$ cat config.mk
export PLATFORM = asap7
export DESIGN_NAME = mem_access_unit
export DESIGN_NICKNAME = d
export VERILOG_FILES = /design/src/rtl/pipeline_pkg.sv /design/src/rtl/lsu_lane_align.sv /design/src/rtl/mem_access_unit.sv
export SDC_FILE = /design/constraint.sdc
export NUM_CORES = 1
export LEC_CHECK = 0
export ABC_AREA = 1
export BUFFER_PORTS_ARGS = -buffer_cell BUFx2_ASAP7_75t_R
export CORE_MARGIN = 1.2
export CORE_UTILIZATION = 50
export CORNER = BC
export DETAILED_ROUTE_END_ITERATION = 6
export PLACE_DENSITY_LB_ADDON = 0.08
export SYNTH_ARGS = -nofsm -noshare
export SYNTH_HDL_FRONTEND = slang
export SYNTH_SLANG_ARGS = --single-unit
$ cat constraint.sdc
# times in ps, capacitances in fF
create_clock -name clk -period 450 [get_ports clk]
set_input_delay 90 -clock clk [delete_from_list [all_inputs] [get_ports clk]]
set_output_delay 90 -clock clk [all_outputs]
set_load 0.5 [all_outputs]
$ cat src/rtl/pipeline_pkg.sv
// pipeline_pkg: shared encodings for the MEM stage (result source, funct3 widths, MEM FSM states).
package pipeline_pkg;
  localparam logic [1:0] RES_ALU  = 2'b00;
  localparam logic [1:0] RES_LOAD = 2'b01;
  localparam logic [1:0] RES_PC4  = 2'b10;
  localparam logic [2:0] F3_B  = 3'b000;
  localparam logic [2:0] F3_H  = 3'b001;
  localparam logic [2:0] F3_W  = 3'b010;
  localparam logic [2:0] F3_BU = 3'b100;
  localparam logic [2:0] F3_HU = 3'b101;
  localparam int LANES = 4;
  typedef enum logic {IDLE, WAIT_R} mau_state_t;
endpackage

$ cat src/rtl/lsu_lane_align.sv
// lsu_lane_align: store byte-enable/lane replication and load lane extract with sign/zero extension.
module lsu_lane_align
  import pipeline_pkg::*;
(
  input  logic [2:0]       funct3,
  input  logic [1:0]       addr_lo,
  input  logic [31:0]      store_data,
  input  logic [31:0]      rdata,
  output logic [LANES-1:0] be,
  output logic [31:0]      wdata,
  output logic [31:0]      load_data
);
  logic       is_b, is_h;
  logic [7:0] b;
  logic [15:0] h;
  // funct3[2] selects zero extension; any non-byte, non-half code is handled as a word
  always_comb begin
    is_b = funct3[1:0] == 2'b00;
    is_h = funct3[1:0] == 2'b01;
    be = is_b ? 4'b0001 << addr_lo : is_h ? 4'b0011 << {addr_lo[1], 1'b0} : 4'b1111;
    wdata = is_b ? {4{store_data[7:0]}} : is_h ? {2{store_data[15:0]}} : store_data;
    b = rdata[{addr_lo, 3'b000} +: 8];
    h = addr_lo[1] ? rdata[31:16] : rdata[15:0];
    load_data = is_b ? {{24{b[7] & !funct3[2]}}, b} : is_h ? {{16{h[15] & !funct3[2]}}, h} : rdata;
  end
endmodule

$ cat src/rtl/mem_access_unit.sv
// mem_access_unit: MEM stage - one req/gnt/rvalid data access per load/store, stall control, MEM/WB register.
// Optional MEM_MISALIGN_TRAP_EN: suppress misaligned accesses and flag them on MisalignW.
module mem_access_unit
  import pipeline_pkg::*;
#(
  parameter int DATA_WIDTH = 32,
  parameter int ADDR_WIDTH = 32
) (
  input  logic                  clk,
  input  logic                  rst,
  input  logic                  RegWriteM,
  input  logic [1:0]            ResultSrcM,
  input  logic                  MemWriteM,
  input  logic [2:0]            funct3M,
  input  logic [DATA_WIDTH-1:0] ALUResultM,
  input  logic [DATA_WIDTH-1:0] WriteDataM,
  input  logic [4:0]            RdM,
  input  logic [DATA_WIDTH-1:0] PCPlus4M,
  output logic                  StallM,
  output logic                  dmem_req,
  output logic                  dmem_we,
  output logic [ADDR_WIDTH-1:0] dmem_addr,
  output logic [DATA_WIDTH-1:0] dmem_wdata,
  output logic [3:0]            dmem_be,
  input  logic                  dmem_gnt,
  input  logic                  dmem_rvalid,
  input  logic [DATA_WIDTH-1:0] dmem_rdata,
  output logic                  RegWriteW,
  output logic [1:0]            ResultSrcW,
  output logic [4:0]            RdW,
  output logic [DATA_WIDTH-1:0] ALUResultW,
  output logic [DATA_WIDTH-1:0] PCPlus4W,
  output logic [DATA_WIDTH-1:0] ReadDataW
`ifdef MEM_MISALIGN_TRAP_EN
  ,
  output logic                  MisalignW
`endif
);
  mau_state_t state, state_next;
  logic access, misalign, go;
  logic [DATA_WIDTH-1:0] load_data;

  assign access = MemWriteM | (ResultSrcM == RES_LOAD);
`ifdef MEM_MISALIGN_TRAP_EN
  assign misalign = access & ((funct3M[1:0] == 2'b01 & ALUResultM[0]) | (funct3M[1] & |ALUResultM[1:0]));
`else
  assign misalign = 1'b0;
`endif
  // requests are only raised from IDLE and never while reset is held
  assign go = rst & (state == IDLE) & access & !misalign;

  lsu_lane_align u_align (
    .funct3    (funct3M),
    .addr_lo   (ALUResultM[1:0]),
    .store_data(WriteDataM),
    .rdata     (dmem_rdata),
    .be        (dmem_be),
    .wdata     (dmem_wdata),
    .load_data (load_data)
  );

  assign dmem_req  = go;
  assign dmem_we   = go & MemWriteM;
  assign dmem_addr = {ALUResultM[ADDR_WIDTH-1:2], 2'b00};

  always_comb begin
    StallM = (state == WAIT_R) ? !dmem_rvalid : go & (!dmem_gnt | !MemWriteM);
    state_next = (state == WAIT_R) ? (dmem_rvalid ? IDLE : WAIT_R) :
                 (go & dmem_gnt & !MemWriteM) ? WAIT_R : IDLE;
  end

  always_ff @(posedge clk or negedge rst) begin
    if (!rst) begin
      state      <= IDLE;
      RegWriteW  <= 1'b0;
      ResultSrcW <= RES_ALU;
      RdW        <= '0;
      ALUResultW <= '0;
      PCPlus4W   <= '0;
      ReadDataW  <= '0;
`ifdef MEM_MISALIGN_TRAP_EN
      MisalignW  <= 1'b0;
`endif
    end else begin
      state      <= state_next;
      RegWriteW  <= RegWriteM & !StallM & !misalign;
      ResultSrcW <= StallM ? RES_ALU : ResultSrcM;
      RdW        <= RdM;
      ALUResultW <= ALUResultM;
      PCPlus4W   <= PCPlus4M;
      if (state == WAIT_R && dmem_rvalid) ReadDataW <= load_data;
`ifdef MEM_MISALIGN_TRAP_EN
      MisalignW  <= misalign;
`endif
    end
  end
endmodule

* Word-level counts from Yosys, hierarchy flattened
Cells that the tools add are included.
** Operators by class
- Add/subtract/negate cells :: 0
- Multipliers :: 0
- Equality and inequality tests :: 2
- Shift operators :: 3
- Multiplexer cells :: 12
- Reduce and logical (&&, ||, !) cells :: 7
- Divide/modulo/power cells :: 0
- Bitwise operators :: 12
- Order comparisons :: 0
** Operator list (number)
- $mux 32 :: 4
- $shiftx 32x6->8 :: 1
- $mux 16 :: 1
- $and 1x1->1 :: 9
- $mux 4 :: 2
- $logic_not 1->1 :: 5
- $eq 2x1->1 const B :: 2
- $mux 1 :: 4
- $shl 1x2->4 const A :: 1
- $shl 2x2->4 const A :: 1
- $logic_not 2->1 :: 1
- $mux 2 :: 1
- $or 1x1->1 :: 2
- $logic_and 1x1->1 :: 1
- $not 1->1 :: 1
** Storage, ports and cells
- Flip-flop bits (word level) :: 105
- Bits in latches :: 0
- Word-level logic and storage cells :: 43
- Output and inout bits :: 175
- Memories kept :: 0
- Bits in writable memories :: 0
- Input port bits :: 144
- ROM bits :: 0

* Logic depth before layout (Yosys ltp)
Gate-level depths: netlist of run 1.
- Depth after elaboration :: 7
- Gate-level depth with buffers :: 8
- Gate-level depth less buffers :: 6

* Hierarchy
Synthesis of run 1 repeated with hierarchy kept, for this count alone.
** Unflattened totals
- Cells, all modules :: 616
- Area, all modules :: 82.581 µm²
** By module, submodules not included
- mem_access_unit :: instances 1, area an instance 54.719 µm², cells each 335, sequential area each 39.803 µm²
- lsu_lane_align :: instances 1, area an instance 27.862 µm², cells each 281, sequential area each 0.000 µm²

* Least setup slack after synthesis of run 1
No wires, ideal clock.
- Kind :: input-to-output
- Start point :: input ALUResultM[1]
- End point :: output dmem_be[0]
- Required time :: 360.0 ps
- Cell stages on the path :: 6
- Buffers on the path :: 2
- Path slack :: 196.3 ps
- Data arrival time :: 163.7 ps
- Path through :: BUFx12f INVx8 AO21x1 BUFx6f INVx4 NAND2x2
** On the way
- Longest elaborated chain between the ends :: 3
- Elaborated cells on any way between the ends :: 4
- Classes of those cells :: shift: 2; mux: 2
** RTL lines
- start: declaration :: line mem_access_unit.sv:15 : input logic [DATA_WIDTH-1:0] ALUResultM,
- $shl 2x2->4 :: line lsu_lane_align.sv:20 : be = is_b ? 4'b0001 << addr_lo : is_h ? 4'b0011 << {addr_lo[1], 1'b0} : 4'b1111;
- $mux 4 :: line lsu_lane_align.sv:20
- $mux 4 (*) :: line lsu_lane_align.sv:20
- end: declaration :: line mem_access_unit.sv:24 : output logic [3:0] dmem_be,
Every way passes the cells marked *; elsewhere a longest branch is shown, timed or not.

* Worst setup path in the final report of run 1
- Start point :: input funct3M[1]
- End point :: output dmem_be[0]
** On the way
- Longest elaborated chain between the ends :: 3
- Elaborated cells on any way between the ends :: 4
- Classes of those cells :: eq/ne: 1; mux: 2; reduce/logical: 1
** RTL lines
- start: declaration :: line mem_access_unit.sv:14 : input logic [2:0] funct3M,
- $eq 2x1->1 :: line lsu_lane_align.sv:19 : is_h = funct3[1:0] == 2'b01;
- $mux 4 :: line lsu_lane_align.sv:20
- $mux 4 (*) :: line lsu_lane_align.sv:20
Marked as above.

==> impl_results.md, run 1 <==
- Number of routed nets with antenna violations: 0
- Series of cell instances along the critical path: BUFx2, AO21x1, INVx4, NAND2x2, BUFx2
- Routed length on M2: slightly below 600 um
- IO buf count: roughly 320
- Yosys cell types: 28
- Filler cell count: between 800 and 900
- Core Area: between 100 and 150 um^2
- Top-count cell post-synth: INVx1
- Upper clock frequency limit: about 2900 MHz
- Syn Std Cell Area: 74.1 um^2
- Endpoint required time on the critical path: about 360 ps
- Status: finished, final reports clean
- First-pass GRT wire length: between 2000 and 3000 um
- Largest fanout on the critical path: 38
- Setup TNS: 0 ps
- Synth Flop Type: DFFASRHQNx1
- Worst min-delay path category: in2reg
- Yosys warning count: 1
- Wire length per cell after detailed routing: 1.92 um
- Crit end category: primary output
- Shortest period the worst path allows: approximately 340 ps
- Number of CTS-inserted buffers: 9
- Height of the die: around 15 um
- Via count of the first global-routing pass: 5796
- Static leakage: around 44 nW
- Layout Area Growth over Synthesis: 37.0%
- M3 WL post-DR: roughly 860 um
- Total power consumption of the routed design: 0.000829 W
- Post-CTS setup-driven buffer insertion count: 0
- Total I/O pin count: between 300 and 400
- Fraction of registers with async set or reset after synthesis: 100%
- Number of instances in the synthesized netlist: 520
- Detail Placement HPWL: ~1600 um
- Data arrival time at the worst-slack endpoint: roughly 250 ps
- Sequential cell area: about 40 um^2
- Total length of routed M4 wires: ~280 um
- Worst setup skew after layout: 3.93 ps
- Max-capacitance violation count: 0
- Combined global-route utilization of all metal layers: 10.9%
- Sinks on Clock Net: between 100 and 150
- Number of detailed-routing iterations run before antenna repair: 3
- WL final: about 1900 um
- Standard-cell row count: 44
- Synthesized area per cell: about 0.14 um^2
- Total grt overflow: 0
- Synthesized flop and latch total: between 100 and 150
- Cell depth of the worst min-delay path: 1
- Area used by multi-input combinational logic: 23.2 um^2
- Worst voltage drop across the vdd grid: between 2000 and 2500 uV
- Die Width: 14.6 um
- Skew-Pair Late Insertion Delay: a little over 50 ps
- Cell taking the most area after synthesis: DFFASRHQNx1
- Count of antenna diodes in the layout: 0
- Detail-routed via count per cell: about 6
- Post-CTS Resized: 0
- Max-Slew Margin vs Limit: a little under a third
- Transition time of the tightest slew-check pin: ~220 ps
- Post-route cell area: roughly 100 um^2
- Die Outline Area: 212 um^2
- Net count, final: between 1000 and 1500
- Startpoint type of the worst setup path: input pin
- Startpoint-to-endpoint class of the critical path: in2out
- Remaining design rule violation count: 0
- Delay of the slowest cell on the worst path: approximately 55 ps
- Unrepaired setup endpoints after global routing: false
- Clock transition time at the flip-flop clock pins of the worst setup and hold paths: ~25 ps
- Vias post-DR: about 5800
- Final count of hold timing violations: 0
- Final Setup Violations: 0
- Cell mode on critical path: BUFx2
- Fraction of synthesized cell area taken by the top area cell type: about 54%
- Pin count of the biggest net entering global routing: around 110
- Cell area reported after detailed placement: 99.4 um^2
- Total power divided by cell area: approximately 8200 nW/um^2
- Worst path slowest cell: AO21x1
- Pins over their slew limit: 0
- Number of hold-repair buffers added at the cts stage: 0
- Starting utilization of the core area: 51.6%
- CTS H-tree lvls: 3
- CTS tree: done
- Main area contributors after synthesis: DFFASRHQNx1 54%, AOI21x1 12%, INVx1 7.4%, NOR2x1 5.0%, BUFx2 4.8%
- Sequential-to-total area share from yosys stat: between 50% and 60%
- First DRT Iteration DRCs: 158
- Final critical-path share of the clock period: between 70% and 80%
- Most frequent cells after synthesis: 125 x INVx1, 105 x DFFASRHQNx1, 78 x AOI21x1
- Fraction of layout cells with a size suffix above 1: slightly above 40%
- Clock tree root driver cell: BUFx4
- GP Congestion: approximately 0.56
- Longest Clk Path Bufs: 2
- R2R depth: 5
-- through the flow --
stage / std cells / setup slack, ps / hold WS, ps / utilization (%)
after floorplan: 625 / 196 / 46.5 / -
after global placement: 972 / 113 / 47.6 / 69.2
after detailed placement: 972 / 111 / 47.5 / 69.2
after CTS: 988 / 111 / 33.4 / 70.7
after global routing: 988 / 99.5 / 31.7 / 70.7
final: 988 / 109 / 34.7 / 70.7
-- worst max-delay path: cells and delay by family --
kind | cells | cell delay (ps)
AND/OR/NAND/NOR | 1 | 20
AO/OA/AOI/OAI | 1 | 55
buffers and inverters | 3 | 79
-- worst paths after layout --
check / startpoint / end / slack, ps
setup / recovery: funct3M[1] / dmem_be[0] / 109
hold / removal: PCPlus4M[7] / PCPlus4W[7]$_DFF_PN0_ / 35
setup reg to reg: state$_DFF_PN0_ / ReadDataW[9]$_DFFE_PN0P_ / 249
hold reg to reg: ReadDataW[9]$_DFFE_PN0P_ / ReadDataW[9]$_DFFE_PN0P_ / 48
max in group asynchronous: rst / PCPlus4W[0]$_DFF_PN0_ / 317
min in group asynchronous: rst / ALUResultW[23]$_DFF_PN0_ / 59
-- cells in the final DEF (no fill, tap or decap), drive strengths merged --
cell         n
AND2        22
AO221        8
NOR3         1
OA21         1
AOI211       1
AO32         1
NOR2        44
NAND2       19
TIEHI      105
AO21        38
DFFASRHQN  105
OAI22        1
TIELO        2
CKINVDC      2
AOI21       78
BUF        328
INV        134
OAI21       10
-- state kept, by name, summed over array words and instances (netlist names) --
signal / flops
RdW: 5
state: 1
ReadDataW: 32
RegWriteW: 1
PCPlus4W: 32
ResultSrcW: 2
ALUResultW: 32
-- layout make-up --
class	count	share of cell area (%)
flip-flops and latches	105	39.2
repair buffers	318	22.9
multi-input cells	224	22.8
inverters	130	5.80
tie cells	107	4.61
well taps	88	2.53
clock buffers	10	1.08
clock inverters	6	1.03
-- metal layers --
layer  vias up  track usage [%]  share of wire [%]
M1        2174                -                  -
M2        2950             22.2                 30
M3         506             20.7                 45
M4         188             5.20                 15
M5           0             5.79                9.1
M6           0                0                  0
M7           -                0                  0
-- where the power goes --
part	internal, W	switching [W]
Clock	0.0000712	0.000130
Combinational	0.000123	0.000135
Sequential	0.000354	0.0000144
-- logic make-up after synthesis --
kind of cell | after synthesis | share of synthesized area [%]
compound gates | 138 | 20.6
buf+inv | 189 | 14.9
flops | 105 | 53.7
other cells | 2 | 0.118
simple gates | 86 | 10.6
No activity file was read; power rests on OpenSTA's default activity.
==> run 2: changes to the inputs <==
Settings changed: ABC_AREA 1 to 0, CORE_UTILIZATION 50 to 47.
Clock period 450 ps to 340 ps, I/O delays scaled along.
==> run 2 against run 1 <==
Net effect: combinational power rose by 38%; count of clock-buffer cells in the layout decreased by 1; wire length rose by 7.3%; sequential cell count unchanged; clock skew decreased by 1.2 ps; critical path depth did not move; synthesized cell count fell by 0.38%; global-route usage down 0.21 points; register-to-register slack worse by 120 ps; cell count is 0.81% lower; final area grew 0.76%.
==> impl_results.md, run 2 <==
- Total I/O pin count: approximately 320
- Worst Slack Setup Final: 56.1 ps
- Fraction of registers with async set or reset after synthesis: 100%
- WL final: a little over 2000 um
- Utilization of the core after routing: 65.5%
- Transition time of the tightest slew-check pin: between 150 and 200 ps
- First DRT Iteration DRCs: between 100 and 150
- Comb power frac: between 30% and 40%
- Commonest non-fill, non-tap cell in the layout: BUFx2
- Registers with the highest flip-flop counts: ALUResultW: 32 flops, PCPlus4W: 32 flops, ReadDataW: 32 flops
- Max-capacitance violation count: 0
- CTS tree: done
- Sequential-to-total area share from yosys stat: 52.8%
- Post-CTS setup-driven buffer insertion count: 0
- Synth Flop Type: DFFASRHQNx1
- Clock tree root driver cell: BUFx4
- Wire length per cell after detailed routing: slightly above 2 um
- Top-count cell post-synth: INVx1
- Number of routed nets with antenna violations: 0
- Most frequent cells after synthesis: 115 x INVx1, 105 x DFFASRHQNx1, 55 x BUFx2
- Static leakage: 45.4 nW
- P_sw: between 0.0003 and 0.0004 W
- Core Area: ~160 um^2
- Vias post-DR: between 6000 and 7000
- Final count of hold timing violations: 0
- Count of antenna diodes in the layout: 0
- Final critical-path share of the clock period: a little over four fifths
- Number of CTS-inserted buffers: 9
- Crit end category: primary output
- Pins over their slew limit: 0
- Data arrival time at the worst-slack endpoint: approximately 220 ps
- RR Startpoint: state$_DFF_PN0_
- Final Setup Violations: 0
- GP Congestion: about 0.59
- Endpoint required time on the critical path: ~270 ps
- Fraction of synthesized cell area taken by the top area cell type: 52.8%
- Sw Ratio: 32.1%
- Worst min-delay path category: in2reg
- Fraction of layout cells with a size suffix above 1: 47.7%
- Yosys cell types: 27
- Number of instances in the synthesized netlist: 518
- Total grt overflow: 0
- IO buf count: 316
- Upper clock frequency limit: 3520 MHz
- Total power divided by cell area: between 10000 and 15000 nW/um^2
- Startpoint of the most critical setup path: funct3M[0]
- Main area contributors after synthesis: DFFASRHQNx1 53%, INVx1 6.7%, AO21x1 5.9%, AND2x2 5.3%, BUFx2 5.3%
- Combined global-route utilization of all metal layers: approximately a tenth
- Die Width: about 15 um
- Cell taking the most area after synthesis: DFFASRHQNx1
- Max-Slew Margin vs Limit: between 30 and 40%
- Hold path startpoint: PCPlus4M[4]
- Skew-Pair Late Insertion Delay: ~49 ps
- Filler cell count: around 850
- Pin count of the biggest net entering global routing: 106
- Layout Area Growth over Synthesis: 35.7%
- Die Outline Area: about 230 um^2
- Via count of the first global-routing pass: just under 6000
- Clock transition time at the flip-flop clock pins of the worst setup and hold paths: 24 ps
- Setup TNS: 0 ps
- Starting utilization of the core area: about half
- Longest Clk Path Bufs: 2
- Unrepaired setup endpoints after global routing: false
- Top library cells by usage in the layout, fill and taps aside: 316 x BUFx2, 115 x INVx1, 105 x DFFASRHQNx1, 105 x TIEHIx1, 51 x AO21x1
- Net count, final: 1028
- Startpoint type of the worst setup path: input pin
- Detail Placement HPWL: between 1500 and 2000 um
- Placement-stage worst setup slack: a little under 60 ps
- Worst setup skew after layout: approximately 2.7 ps
- Synthesized flop and latch total: 105
- Post-Route Hold Slack: ~13 ps
- Number of detailed-routing iterations run before antenna repair: 4
- Post-CTS Resized: 0
- Number of hold-repair buffers added at the cts stage: 0
- Standard-cell row count: between 40 and 50
- Remaining design rule violation count: 0
- Synthesized area per cell: between 0.1 and 0.15 um^2
- Shortest period the worst path allows: roughly 280 ps
- Status: finished, final reports clean
- Yosys warning count: 1
- Worst voltage drop across the vdd grid: ~3000 uV
- Startpoint-to-endpoint class of the critical path: in2out
- Power Internal: ~0.00076 W
- CTS H-tree lvls: 3
- Height of the die: about 15 um
- Sinks on Clock Net: between 100 and 150
- Syn Std Cell Area: about 75 um^2
- Largest fanout on the critical path: 34
- Power share of the sequential group: a little under half
- Fraction of power consumed by the clock network: 22.0%
- First-pass GRT wire length: ~3000 um
- Detail-routed via count per cell: a little over 6
-- run 2: changes by cell type in the layout (fill, tap and decap cells not counted), moves of 13 or more --
cell / delta
AND2x2: +24
AO21x1: +13
AO221x1: +14
AOI21x1: -78
AOI22x1: +25
NOR2x1: -39
OA21x2: +30
-- run 2: final timing paths --
| check | end | slack (ps) | depth (start not counted) |
|---|---|---|---|
| max in group asynchronous | ReadDataW[9]$_DFFE_PN0P_ | 237 | 2 |
| max | dmem_wdata[15] | 56 | 5 |
| min in group asynchronous | ReadDataW[16]$_DFFE_PN0P_ | 37 | 2 |
| min | PCPlus4W[4]$_DFF_PN0_ | 13 | 1 |
| min reg2reg | ReadDataW[12]$_DFFE_PN0P_ | 39 | 1 |
| max reg2reg | ReadDataW[1]$_DFFE_PN0P_ | 131 | 5 |
-- run 2: final cells by class --
class	count	area (um^2)	area share, %
tie	107	4.68	4.57
clock inverter	6	1.04	1.01
clock buffer	9	0.919	0.898
sequential	105	39.8	38.9
inverter	116	5.10	4.99
multi-input combinational	225	24.6	24.0
tap	92	2.68	2.62
timing repair buffer	320	23.5	23.0
-- run 2: kinds of logic (layout without fill, tap and decap cells) --
kind of cell / after synthesis / after routing / synth area share [%]
DFF: 105 / 105 / 52.8
buffers and inverters: 186 / 451 / 14.6
and+or+nand+nor: 80 / 80 / 9.53
other: 2 / 107 / 0.116
AOI/OAI and AO/OA: 145 / 145 / 23.0
-- run 2: layer usage --
layer	global-route usage, %	up-vias	routed length (um)
M7	0	-	0
M6	0	0	0
M5	5.58	0	163
M4	5.82	171	301
M3	20.2	544	914
M2	21.2	3127	655
M1	-	2242	-
-- run 2: worst max-delay path: stages --
cell and delay (ps):
BUFx2 43, NOR2x1 44, AND2x2 26, AO21x1 16, BUFx2 13
-- run 2: power groups by stage --
| stage | registers, W | logic, W | clock network, W |
|---|---|---|---|
| 6_report | 0.000518 | 0.000355 | 0.000246 |
| 5_1_grt | 0.000522 | 0.000375 | 0.000263 |
| 4_1_cts | 0.000519 | 0.000357 | 0.000250 |
| 3_5_place_dp | 0.000531 | 0.000356 | 0 |
| 3_3_place_gp | 0.000529 | 0.000353 | 0 |
| 2_1_floorplan | 0.000525 | 0.000198 | 0 |
-- run 2: stage by stage --
step	power (W)	instance area [um^2]	std cells
after floorplan	0.000723	80.0	623
after global placement	0.000883	100	965
after detailed placement	0.000887	100	965
after CTS	0.00113	102	980
after global routing	0.00116	102	980
final	0.00112	102	980
